`config.mk`:
```
export PLATFORM = asap7
export DESIGN_NAME = tour_cmd_seq
export DESIGN_NICKNAME = d
export VERILOG_FILES = /design/src/rtl/tour_cmd_seq.sv
export SDC_FILE = /design/constraint.sdc
export NUM_CORES = 1
export LEC_CHECK = 0
export ABC_AREA = 1
export BUFFER_PORTS_ARGS = -buffer_cell BUFx2_ASAP7_75t_R
export CORE_MARGIN = 1
export CORE_UTILIZATION = 45
export CORNER = WC
export CTS_BUF_LIST = BUFx16f_ASAP7_75t_R
export CTS_CLUSTER_DIAMETER = 50
export DETAILED_ROUTE_END_ITERATION = 16
export REMOVE_ABC_BUFFERS = 1
export SYNTH_ARGS = -nofsm -noshare
export SYNTH_HDL_FRONTEND = slang
export SYNTH_SLANG_ARGS = --single-unit
```
`constraint.sdc`:
```
# times in ps, capacitances in fF
create_clock -name clk -period 830 [get_ports clk]
set_input_delay 41.5 -clock clk [delete_from_list [all_inputs] [get_ports clk]]
set_output_delay 41.5 -clock clk [all_outputs]
set_load 1 [all_outputs]
```
`src/rtl/tour_cmd_seq.sv`:
```
// tour_cmd_seq: sequencer between the UART command path and cmd_proc.
//
// Holds a small buffer of knight-move indices (0..7). On start_tour each
// buffered move is expanded into two cmd_proc commands: a vertical leg
// (opcode 4) followed by a horizontal leg (opcode 5, move with fanfare).
// Each command is offered with cmd_rdy, retired by clr_cmd_rdy, and the
// sequencer then waits for send_resp before offering the next one.
// When no tour is running the UART command path goes straight through.
//
// Ports:
//   clk, rst_n        clock, synchronous active-low reset
//   mv_wr/mv_idx/
//   mv_data           move-buffer write port (honoured only while idle)
//   num_moves         tour length, sampled with start_tour (1..MAX_MOVES)
//   start_tour        single-cycle pulse that begins a tour
//   cmd_UART,
//   cmd_rdy_UART      command + valid from the UART wrapper
//   clr_cmd_rdy_UART  accept strobe back to the UART wrapper (idle only)
//   cmd, cmd_rdy      command + valid to cmd_proc
//   clr_cmd_rdy       cmd_proc accepted the command
//   send_resp         cmd_proc finished the command
//   resp              response byte: 8'h5A on the final ack, else 8'hA5
//   tour_busy         high while a tour is being sequenced
module tour_cmd_seq #(
  parameter int MAX_MOVES = 24
) (
  input  logic        clk,
  input  logic        rst_n,
  input  logic        mv_wr,
  input  logic [4:0]  mv_idx,
  input  logic [2:0]  mv_data,
  input  logic [4:0]  num_moves,
  input  logic        start_tour,
  input  logic [15:0] cmd_UART,
  input  logic        cmd_rdy_UART,
  output logic        clr_cmd_rdy_UART,
  output logic [15:0] cmd,
  output logic        cmd_rdy,
  input  logic        clr_cmd_rdy,
  input  logic        send_resp,
  output logic [7:0]  resp,
  output logic        tour_busy
);

  typedef enum logic [2:0] {IDLE, VERT, HOLD_V, HORZ, HOLD_H} state_t;

  localparam logic [7:0] HD_N     = 8'h00;
  localparam logic [7:0] HD_W     = 8'h3F;
  localparam logic [7:0] HD_S     = 8'h7F;
  localparam logic [7:0] HD_E     = 8'hBF;
  localparam logic [3:0] OP_V     = 4'h4;
  localparam logic [3:0] OP_H     = 4'h5;
  localparam logic [7:0] RESP_ACK = 8'hA5;
  localparam logic [7:0] RESP_FIN = 8'h5A;

  // Move buffer, one 3-bit index per entry.
  logic [MAX_MOVES-1:0][2:0] mv_buf;

  state_t      state, state_nxt;
  logic [4:0]  ptr, ptr_nxt, ptr_inc;
  logic [4:0]  num_q, num_nxt;
  logic [15:0] cmd_q, cmd_nxt;
  logic        num_ok, last_move;

  // Vertical leg of a knight move: heading from sign of dy, squares |dy|.
  function automatic logic [15:0] leg_v(input logic [2:0] m);
    case (m)
      3'd0, 3'd1: leg_v = {OP_V, HD_N, 4'd2};
      3'd2, 3'd7: leg_v = {OP_V, HD_N, 4'd1};
      3'd3, 3'd6: leg_v = {OP_V, HD_S, 4'd1};
      default:    leg_v = {OP_V, HD_S, 4'd2};   // 4, 5
    endcase
  endfunction

  // Horizontal leg: heading from sign of dx, squares |dx|.
  function automatic logic [15:0] leg_h(input logic [2:0] m);
    case (m)
      3'd0, 3'd5: leg_h = {OP_H, HD_E, 4'd1};
      3'd1, 3'd4: leg_h = {OP_H, HD_W, 4'd1};
      3'd2, 3'd3: leg_h = {OP_H, HD_W, 4'd2};
      default:    leg_h = {OP_H, HD_E, 4'd2};   // 6, 7
    endcase
  endfunction

  assign num_ok    = (num_moves != 5'd0) && (int'(num_moves) <= MAX_MOVES);
  assign ptr_inc   = ptr + 5'd1;
  assign last_move = (ptr == num_q - 5'd1);

  // Buffer writes are accepted only while idle so a running tour always
  // sees the list it was started with.
  always_ff @(posedge clk) begin
    if (!rst_n) begin
      mv_buf <= '0;
    end else if (mv_wr && (state == IDLE) && (int'(mv_idx) < MAX_MOVES)) begin
      mv_buf[mv_idx] <= mv_data;
    end
  end

  always_ff @(posedge clk) begin
    if (!rst_n) begin
      state <= IDLE;
      ptr   <= '0;
      num_q <= '0;
      cmd_q <= '0;
    end else begin
      state <= state_nxt;
      ptr   <= ptr_nxt;
      num_q <= num_nxt;
      cmd_q <= cmd_nxt;
    end
  end

  // cmd_q is loaded on the edge that enters VERT/HORZ and is left alone
  // until that leg's send_resp, so cmd_proc sees a stable command
  // through the whole handshake.
  always_comb begin
    state_nxt        = state;
    ptr_nxt          = ptr;
    num_nxt          = num_q;
    cmd_nxt          = cmd_q;
    cmd              = cmd_q;
    cmd_rdy          = 1'b0;
    clr_cmd_rdy_UART = 1'b0;
    tour_busy        = 1'b1;
    resp             = RESP_ACK;
    case (state)
      IDLE: begin
        cmd              = cmd_UART;
        cmd_rdy          = cmd_rdy_UART;
        clr_cmd_rdy_UART = clr_cmd_rdy;
        tour_busy        = 1'b0;
        if (start_tour && num_ok) begin
          num_nxt   = num_moves;
          ptr_nxt   = '0;
          cmd_nxt   = leg_v(mv_buf[0]);
          state_nxt = VERT;
        end
      end
      // In the offer states send_resp is ignored; clr_cmd_rdy wins even
      // if both arrive together.
      VERT: begin
        cmd_rdy = 1'b1;
        if (clr_cmd_rdy) state_nxt = HOLD_V;
      end
      HOLD_V: begin
        if (send_resp) begin
          cmd_nxt   = leg_h(mv_buf[ptr]);
          state_nxt = HORZ;
        end
      end
      HORZ: begin
        cmd_rdy = 1'b1;
        if (clr_cmd_rdy) state_nxt = HOLD_H;
      end
      HOLD_H: begin
        if (send_resp) begin
          if (last_move) begin
            resp      = RESP_FIN;
            state_nxt = IDLE;
          end else begin
            ptr_nxt   = ptr_inc;
            cmd_nxt   = leg_v(mv_buf[ptr_inc]);
            state_nxt = VERT;
          end
        end
      end
      default: state_nxt = IDLE;
    endcase
  end

endmodule

```
==> impl_metrics.yaml, run 1 <==
floorplanning:
  initial_core_util_pct: 45.5
  die_w_um: 16.4
  io_count: 63
  core-area_um2: 206
  std_cell_rows: 53
  dieArea_um2: 271
  vert_die_dim_um: 16.4
yosys:
  ys.warnings.count: 1
  yosys_top_cell_area_share_pct: 28.6
  netlist-cell-type-count: 27
  ys_seq_area_share_pct: 28.6
  synth_flop_cell: "DFFHQNx1_ASAP7_75t_R"
  synth_seq_cells: 92
  synth_area_leaders: "DFFHQNx1_ASAP7_75t_R (29%), NAND2x1_ASAP7_75t_R (15%), OA211x2_ASAP7_75t_R (9.7%)"
  synth_common_cells: "NAND2x1_ASAP7_75t_R (165), BUFx2_ASAP7_75t_R (115), DFFHQNx1_ASAP7_75t_R (92)"
  mappedNetlistArea_um2: 93.9
  synthDominantAreaCellType: "DFFHQNx1_ASAP7_75t_R"
  synth_async_sr_flop_share_pct: 0
  post_synth.cell_area_avg_um2: 0.115
  synthesis.instances: 819
  synth_most_common_cell: "NAND2x1_ASAP7_75t_R"
drt:
  wl_m3_um: 998
  post_drt_wl_per_cell_um: 2.27
  dr_total_vias: 6408
  drt_m2_wl_um: 808
  drt-pass1-iter-count: 4
  routed_via_density: 7.25
  detailedRoute.firstIterationViolations: 141
  drtAntennaViolNets: 0
  drcViolationCount: 0
  route.final.wire_length_mm: 2.01
  wl_m4_um: 178
critical_path:
  timing.setup.critical_path_class: "reg -> reg"
  critical_path.max_fanout: 17
  slowest_stage: "DFFHQNx2_ASAP7_75t_R"
  startpoint_type: "flip-flop"
  reg2reg_setup_slack_ps: 169
  worst_ep_required_time_ps: 873
  crit_path_cell_trace: "NOR2x2 -> BUFx2 -> NAND2x1 -> XOR2x2 -> INVx2 -> AOI21x1 -> NOR2x1 -> OAI21x1 -> NAND2x1 -> AND2x2 -> OAI21x1 -> NAND2x1 -> AOI21x1"
  critical-path-top-cell-by-count: "NAND2x1_ASAP7_75t_R"
  cp.arrival_ps: 704
  path_buf_inv: 2
  timing.critical_path.to_type: "flip-flop"
  cpLargestDelayFamily: "simple AND/OR/NAND/NOR gates"
  critical_path.max_stage_delay_ps: 154
clock_tree:
  clk_pin_slew_ps: 16
  clock_latency_ps: 68
  post_cts_setup_buffer_count: 0
  cts_buffer_depth: 2
  cts_tree: "done"
  cts_max_level: 3
  root_buffer: "BUFx16f_ASAP7_75t_R"
  cts.repair.resized: 0
  hold_buffers: 0
  cts-buffers-inserted: 9
  numClockSinks: 92
sta:
  grt_setup_unrepaired: "no"
  achievable-frequency_mhz: 1510
  post_route_fraction_of_the_period_consumed_by_the_critical_path_pct: 79.7
  timing_hold_violations_final: 0
  timing.clock.skew_ps: 6.07
  finalCriticalPeriod_ps: 661
  maxSlewViolCount: 0
  finalSetupTns_ps: 0
  tightest_slew_ps: 248
  total_of_endpoints_with_negative_setup_slack_in_the_final_report: 0
  maxSlewHeadroom_pct: 22.6
run_status:
  status: "complete, no violations"
global_route:
  global_route.usage.total_pct: 9.24
  grt_pass1_wl_mm: 3.15
  grt_start_max_net_pins: 54
  vias_in_the_first_global_route: 5993
  grt.overflow.total: 0
power_and_ir_drop:
  power_density_nw_per_um2: 4330
  irDropWorstVdd_mv: 1.84
  power_leakage_nw: 1240
final_layout:
  num_antenna_cells: 0
  fraction_of_final_layout_cells_sized_beyond_drive_strength_1_pct: 29.0
  multiInputGateArea_um2: 54.2
  design_area_um2: 96.1
  final_nets: 811
  fillers: 1048
  flow.area_growth_from_synthesis_pct: 2.31
  register_area_um2: 26.9
  final_core_util_pct: 46.6
placed_design:
  io_buffer_count: 62
  detailed_place.area_um2: 92.7
  hpwlAfterDp_mm: 1.51
  gp_congestion: 0.579
hold_path:
  min_path_type: "in -> reg"
run:
  number_of_maximum_capacitance_violations: 0
layout by cell type (no fill, tap or decap), types with 4 or more instances in the layout:
cell type	netlist	final
OA21x2_ASAP7_75t_R	21	21
OAI22x1_ASAP7_75t_R	13	13
INVx2_ASAP7_75t_R	4	6
NAND3x1_ASAP7_75t_R	23	23
AO21x1_ASAP7_75t_R	61	61
DFFHQNx1_ASAP7_75t_R	92	90
AOI22x1_ASAP7_75t_R	6	6
BUFx16f_ASAP7_75t_R	0	10
AND3x1_ASAP7_75t_R	25	25
INVx1_ASAP7_75t_R	72	74
AND2x2_ASAP7_75t_R	16	16
BUFx2_ASAP7_75t_R	115	70
OA211x2_ASAP7_75t_R	78	78
NOR2x1_ASAP7_75t_R	31	31
OA22x2_ASAP7_75t_R	7	7
OR3x1_ASAP7_75t_R	6	6
OAI21x1_ASAP7_75t_R	32	32
AOI21x1_ASAP7_75t_R	24	24
OR2x2_ASAP7_75t_R	4	4
XOR2x2_ASAP7_75t_R	9	9
NAND2x1_ASAP7_75t_R	165	165
metal layers:
layer	vias up	global-route usage, %	part of all wire [%]
M1	2572	-	-
M2	3505	21.7	40
M3	308	19.1	50
M4	23	2.47	8.9
M5	0	1.48	1.0
M6	0	0	0
M7	-	0	0
cell type report:
type                            count  share of cell area [%]
Multi-Input combinational cell    525                    56.4
Clock inverter                      4                   0.212
Tap cell                          106                    3.22
Clock buffer                       10                    3.34
Inverter                           76                    3.52
Timing Repair Buffer               71                    5.40
Sequential cell                    92                    27.9
stage by stage:
stage,setup slack (ps),total power (W),hold slack [ps],cells
2_1_floorplan,-141,0.000275,45.4,693
3_3_place_gp,183,0.000312,108,870
3_5_place_dp,175,0.000314,109,870
4_1_cts,175,0.000417,46.0,884
5_1_grt,149,0.000430,47.0,884
6_report,169,0.000416,48.2,884
sequential cells by signal (all words and copies together), names as in the netlist:
signal / flops
cmd_q: 7
mv_buf: 72
num_q: 5
ptr: 5
state: 3
path summary, 6_finish.rpt:
path,startpoint,end,depth (start not counted)
setup / recovery,ptr[1]$_SDFFE_PN0P_,cmd_q[10]$_SDFFE_PN0P_,13
hold / removal,clr_cmd_rdy,state[0]$_SDFFE_PN0P_,4
setup reg to reg,ptr[1]$_SDFFE_PN0P_,cmd_q[10]$_SDFFE_PN0P_,13
hold reg to reg,cmd_q[14]$_SDFFE_PN0P_,cmd_q[14]$_SDFFE_PN0P_,2
cells by family after synthesis:
logic type | after synthesis | synth area share, %
simple gates | 273 | 27.4
compound gates | 243 | 28.8
buf+inv | 202 | 13.8
flops | 92 | 28.6
xor+xnor | 9 | 1.54
report_power, final:
part / switching [W] / internal, W
Clock: 0.0000391 / 0.0000652
Combinational: 0.000104 / 0.0000730
Sequential: 0.0000127 / 0.000120
Total: 0.000156 / 0.000259
worst register-to-register path, stage delays in order (launching register included):
cell and delay, ps:
DFFHQNx2_ASAP7_75t_R 154, NOR2x2_ASAP7_75t_R 71, BUFx2_ASAP7_75t_R 73, NAND2x1_ASAP7_75t_R 33, XOR2x2_ASAP7_75t_R 80, INVx2_ASAP7_75t_R 30, AOI21x1_ASAP7_75t_R 26, NOR2x1_ASAP7_75t_R 23
OAI21x1_ASAP7_75t_R 25, NAND2x1_ASAP7_75t_R 23, AND2x2_ASAP7_75t_R 34, OAI21x1_ASAP7_75t_R 21, NAND2x1_ASAP7_75t_R 23, AOI21x1_ASAP7_75t_R 22
(Power assumes the default switching activity.)
==> run 2: changes to the inputs <==
clock period = 674 ps   (was 830 ps; I/O delays follow)
==> impl_metrics.yaml, run 2 (same netlist as run 1, synthesis figures left out) <==
critical_path:
  reg2reg_depth: 11
  cp.arrival_ps: 658
  reg2reg_setup_slack_ps: 56
  critPathLaunch: "ptr[1]$_SDFFE_PN0P_"
  crit-reg2reg-launch: "ptr[1]$_SDFFE_PN0P_"
  timing.critical_path.to: "cmd_q[9]$_SDFFE_PN0P_"
  timing.setup.critical_path_class: "reg -> reg"
  worst_ep_required_time_ps: 715
  startpoint_type: "flip-flop"
  rr_endpoint: "cmd_q[9]$_SDFFE_PN0P_"
  timing.critical_path.to_type: "flip-flop"
  critical_path.max_fanout: 27
placed_design:
  worst_setup_timing_slack_at_the_placement_stage_ps: 65.6
  gp_congestion: 0.577
  detailed_place.area_um2: 93.1
  hpwlAfterDp_mm: 1.53
  io_buffer_count: 62
clock_tree:
  clock_latency_ps: 68
  cts_buffer_depth: 2
  post_cts_setup_buffer_count: 0
  cts-buffers-inserted: 9
  cts_max_level: 3
  hold_buffers: 0
  cts_tree: "done"
  numClockSinks: 92
  cts.repair.resized: 0
  clk_pin_slew_ps: 17
  root_buffer: "BUFx16f_ASAP7_75t_R"
final_layout:
  flow.area_growth_from_synthesis_pct: 2.90
  largest_registers: "mv_buf (72), cmd_q (7)"
  layout.cells.most_common: "NAND2x1_ASAP7_75t_R"
  num_antenna_cells: 0
  most-common-layout-cells: "NAND2x1_ASAP7_75t_R (165), DFFHQNx1_ASAP7_75t_R (90), OA211x2_ASAP7_75t_R (78)"
  final_nets: 816
  largest_register_ffs: 72
  largest_register: "mv_buf"
  design_area_um2: 96.7
  final_core_util_pct: 46.8
  fraction_of_final_layout_cells_sized_beyond_drive_strength_1_pct: 29.6
sta:
  finalCriticalPeriod_ps: 618
  timing.clock.skew_ps: 5.62
  post_route_fraction_of_the_period_consumed_by_the_critical_path_pct: 91.6
  total_of_endpoints_with_negative_setup_slack_in_the_final_report: 0
  achievable-frequency_mhz: 1620
  maxSlewViolCount: 0
  maxSlewHeadroom_pct: 31.9
  grt_setup_unrepaired: "no"
  tightest_slew_ps: 218
  timing_hold_violations_final: 0
  final.setup.worst_slack_ps: 56.4
  worst_hold_slack_ps: 39.1
power_and_ir_drop:
  netSwitchingFraction_pct: 37.9
  fraction_of_power_consumed_by_sequential_logic_pct: 31.1
  clkPwrFrac_pct: 25.5
  switch_pwr_w: 0.000197
  power_density_nw_per_um2: 5380
  internal_power_w: 0.000321
  comb_power_share_pct: 43.4
  totalPowerFinal_w: 0.000520
  power_leakage_nw: 1250
  irDropWorstVdd_mv: 2.22
drt:
  detailedRoute.firstIterationViolations: 94
  routed_via_density: 7.42
  drcViolationCount: 0
  dr_total_vias: 6602
  drtAntennaViolNets: 0
  post_drt_wl_per_cell_um: 2.31
  drt-pass1-iter-count: 4
  route.final.wire_length_mm: 2.05
global_route:
  vias_in_the_first_global_route: 6075
  global_route.usage.total_pct: 9.36
  grt_pass1_wl_mm: 3.16
  grt_start_max_net_pins: 51
  grt.overflow.total: 0
floorplanning:
  dieArea_um2: 271
  die_w_um: 16.4
  initial_core_util_pct: 45.5
  std_cell_rows: 53
  core-area_um2: 206
  vert_die_dim_um: 16.4
  io_count: 63
hold_path:
  min_path_type: "in -> reg"
run_status:
  status: "complete, no violations"
run:
  number_of_maximum_capacitance_violations: 0
==> run 2: power by group through the flow <==
| stage | clock [W] | combinational (W) | sequential (W) |
|---|---|---|---|
| floorplan | 0 | 0.000164 | 0.000174 |
| global placement | 0 | 0.000223 | 0.000165 |
| detailed placement | 0 | 0.000225 | 0.000165 |
| CTS | 0.000133 | 0.000225 | 0.000162 |
| global route | 0.000137 | 0.000236 | 0.000163 |
| finish | 0.000132 | 0.000226 | 0.000162 |
==> run 2: metrics by stage <==
step,TNS [ps],cells
global route,0,890
finish,0,890
detailed placement,0,875
global placement,0,875
floorplan,-4116,693
CTS,0,890
==> run 2: layout make-up <==
cell class | count | area, um^2
repair buffers | 76 | 5.63
clock buffers | 10 | 3.21
clock inverters | 5 | 0.321
well taps | 106 | 3.09
multi-input cells | 525 | 54.2
inverters | 76 | 3.38
flip-flops and latches | 92 | 26.9
fillers | 1077 | 110
==> run 2: worst min-delay path by stage <==
stage          cells after the start                      to                    from  slack, ps
2_1_floorplan                      1   state[2]$_SDFFE_PN0P_                   rst_n         38
3_3_place_gp                       2  cmd_q[14]$_SDFFE_PN0P_  cmd_q[14]$_SDFFE_PN0P_        108
3_5_place_dp                       2  cmd_q[14]$_SDFFE_PN0P_  cmd_q[14]$_SDFFE_PN0P_        109
4_1_cts                            4   state[0]$_SDFFE_PN0P_             clr_cmd_rdy         37
5_1_grt                            4   state[0]$_SDFFE_PN0P_             clr_cmd_rdy         39
6_report                           4   state[0]$_SDFFE_PN0P_             clr_cmd_rdy         39
==> run 2: per-layer routing <==
layer	up-vias	routed length, um	track usage (%)
M2	3689	845	22.4
M7	-	0	0
M5	0	24	1.68
M6	0	0	0
M1	2583	-	-
M4	30	176	2.55
M3	300	1010	18.8
==> run 2: critical path: stages (launching register included) <==
cell and delay [ps]:
DFFHQNx2_ASAP7_75t_R 121, BUFx3_ASAP7_75t_R 88, NAND2x1_ASAP7_75t_R 123, OAI22x1_ASAP7_75t_R 44
OA21x2_ASAP7_75t_R 47, OAI21x1_ASAP7_75t_R 21, OAI21x1_ASAP7_75t_R 24, NAND2x1_ASAP7_75t_R 29
OAI21x1_ASAP7_75t_R 19, OAI21x1_ASAP7_75t_R 25, NAND2x1_ASAP7_75t_R 23, AOI21x1_ASAP7_75t_R 22
==> run 3: changes to the inputs <==
PLACE_DENSITY = 0.66   (was not set)
==> impl_metrics.yaml, run 3 (same netlist as run 1, synthesis figures left out) <==
final_layout:
  register_area_um2: 26.9
  largest_register_ffs: 72
  largest_register: "mv_buf"
  fillers: 1076
  design_area_um2: 97.0
  num_antenna_cells: 0
  most-common-layout-cells: "NAND2x1_ASAP7_75t_R (165), DFFHQNx1_ASAP7_75t_R (90), OA211x2_ASAP7_75t_R (78)"
  final_cells: 892
  largest_registers: "mv_buf (72), cmd_q (7)"
  final_core_util_pct: 47.0
  multiInputGateArea_um2: 54.2
  layout.cells.most_common: "NAND2x1_ASAP7_75t_R"
  final_nets: 817
  flow.area_growth_from_synthesis_pct: 3.32
  fraction_of_final_layout_cells_sized_beyond_drive_strength_1_pct: 30.0
floorplanning:
  io_count: 63
  vert_die_dim_um: 16.4
  core-area_um2: 206
  std_cell_rows: 53
  dieArea_um2: 271
  initial_core_util_pct: 45.5
  die_w_um: 16.4
sta:
  grt_setup_unrepaired: "no"
  worst_hold_slack_ps: 39.3
  total_of_endpoints_with_negative_setup_slack_in_the_final_report: 0
  timing_hold_violations_final: 0
  timing.clock.skew_ps: 5.86
  achievable-frequency_mhz: 1690
  maxSlewHeadroom_pct: 19.2
  maxSlewViolCount: 0
  tightest_slew_ps: 259
  post_route_fraction_of_the_period_consumed_by_the_critical_path_pct: 87.9
  finalCriticalPeriod_ps: 592
drt:
  drt-pass1-iter-count: 4
  drtAntennaViolNets: 0
  route.final.wire_length_mm: 1.90
  drt_m2_wl_um: 855
  detailedRoute.firstIterationViolations: 230
  post_drt_wl_per_cell_um: 2.13
  wl_m3_um: 860
  wl_m4_um: 165
  drcViolationCount: 0
  dr_total_vias: 6396
  routed_via_density: 7.17
hold_path:
  min_delay_worst_endpoint: "state[0]$_SDFFE_PN0P_"
  timing.hold.worst_path_depth: 4
  min_path_type: "in -> reg"
  hold_path_startpoint: "clr_cmd_rdy"
placed_design:
  placed_instance_count: 876
  io_buffer_count: 62
  gp_congestion: 0.580
  hpwlAfterDp_mm: 1.39
  detailed_place.area_um2: 93.2
clock_tree:
  cts.repair.resized: 0
  clock_latency_ps: 68
  root_buffer: "BUFx16f_ASAP7_75t_R"
  cts-buffers-inserted: 9
  cts_buffer_depth: 2
  hold_buffers: 0
  numClockSinks: 92
  clk_pin_slew_ps: 18
  post_cts_setup_buffer_count: 0
  cts_max_level: 3
  cts_tree: "done"
critical_path:
  critical_path.max_stage_delay_ps: 135
  crit-reg2reg-launch: "ptr[0]$_SDFFE_PN0P_"
  critical_path.max_fanout: 31
  reg2reg_setup_slack_ps: 82
  reg2reg_depth: 11
  cp.arrival_ps: 632
  worst_ep_required_time_ps: 714
  crit_path_cell_trace: "BUFx2 -> AO21x1 -> AO21x1 -> AOI21x1 -> OAI21x1 -> NAND2x1 -> AOI21x1 -> NAND2x1 -> OR2x2 -> NAND2x1 -> AOI21x1"
  timing.critical_path.to_type: "flip-flop"
  timing.setup.critical_path_class: "reg -> reg"
  startpoint_type: "flip-flop"
  slowest_stage: "DFFHQNx2_ASAP7_75t_R"
  rr_endpoint: "cmd_q[11]$_SDFFE_PN0P_"
global_route:
  grt_start_max_net_pins: 54
  vias_in_the_first_global_route: 5695
  global_route.usage.total_pct: 8.67
  grt_pass1_wl_mm: 2.97
  grt.overflow.total: 0
power_and_ir_drop:
  power_leakage_nw: 1260
  power_density_nw_per_um2: 5450
  irDropWorstVdd_mv: 2.18
run:
  number_of_maximum_capacitance_violations: 0
run_status:
  status: "complete, no violations"
run 3: cell types whose count changed in the layout (fill, tap and decap cells not counted):
cell / change
BUFx6f_ASAP7_75t_R: -1
BUFx16f_ASAP7_75t_R: +1
INVx2_ASAP7_75t_R: +2
BUFx3_ASAP7_75t_R: +2
INVx1_ASAP7_75t_R: -2
INVx5_ASAP7_75t_R: -1
INVx6_ASAP7_75t_R: +1
run 3: worst max path at each step:
stage | startpoint | end | slack [ps] | cells after the start
CTS | ptr[1]$_SDFFE_PN0P_ | resp[2] | 84 | 8
detailed placement | ptr[0]$_SDFFE_PN0P_ | cmd_q[9]$_SDFFE_PN0P_ | 89 | 12
finish | ptr[0]$_SDFFE_PN0P_ | cmd_q[11]$_SDFFE_PN0P_ | 82 | 11
global route | ptr[0]$_SDFFE_PN0P_ | cmd_q[10]$_SDFFE_PN0P_ | 59 | 12
floorplan | ptr[0]$_SDFFE_PN0P_ | cmd_q[10]$_SDFFE_PN0P_ | -297 | 11
global placement | ptr[0]$_SDFFE_PN0P_ | cmd_q[9]$_SDFFE_PN0P_ | 91 | 12
run 3: critical path: cells and delay by family (launching register included):
| family | cells | cell delay, ps |
|---|---|---|
| AOI/OAI and AO/OA | 6 | 181 |
| buffers and inverters | 1 | 120 |
| DFF | 1 | 135 |
| and+or+nand+nor | 4 | 111 |
run 3: layer usage:
metal,part of all wire [%],track usage [%],vias up
M7,0,0,-
M6,0,0,0
M5,1.1,1.83,0
M4,8.7,1.93,22
M3,45,16.0,267
M2,45,22.8,3521
M1,-,-,2586
run 3: final cells by class:
class,count,share of cell area (%)
multi-input cells,525,55.8
repair buffers,77,5.83
clock buffers,11,3.64
well taps,106,3.19
clock inverters,5,0.376
inverters,76,3.49
flip-flops and latches,92,27.7
run 3: metrics by stage:
stage	setup slack [ps]	setup TNS (ps)	power, W
after floorplan	-297	-4116	0.000338
after global placement	91.0	0	0.000389
after detailed placement	88.5	0	0.000389
after CTS	83.7	0	0.000530
after global routing	58.5	0	0.000546
final	81.6	0	0.000529
run 3: where the power goes:
group	leakage (nW)	internal (W)	total, W	switching, W
Sequential	236	0.000148	0.000162	0.0000135
Clock	83.1	0.0000895	0.000143	0.0000535
Combinational	943	0.0000927	0.000224	0.000130
Total	1260	0.000330	0.000529	0.000197
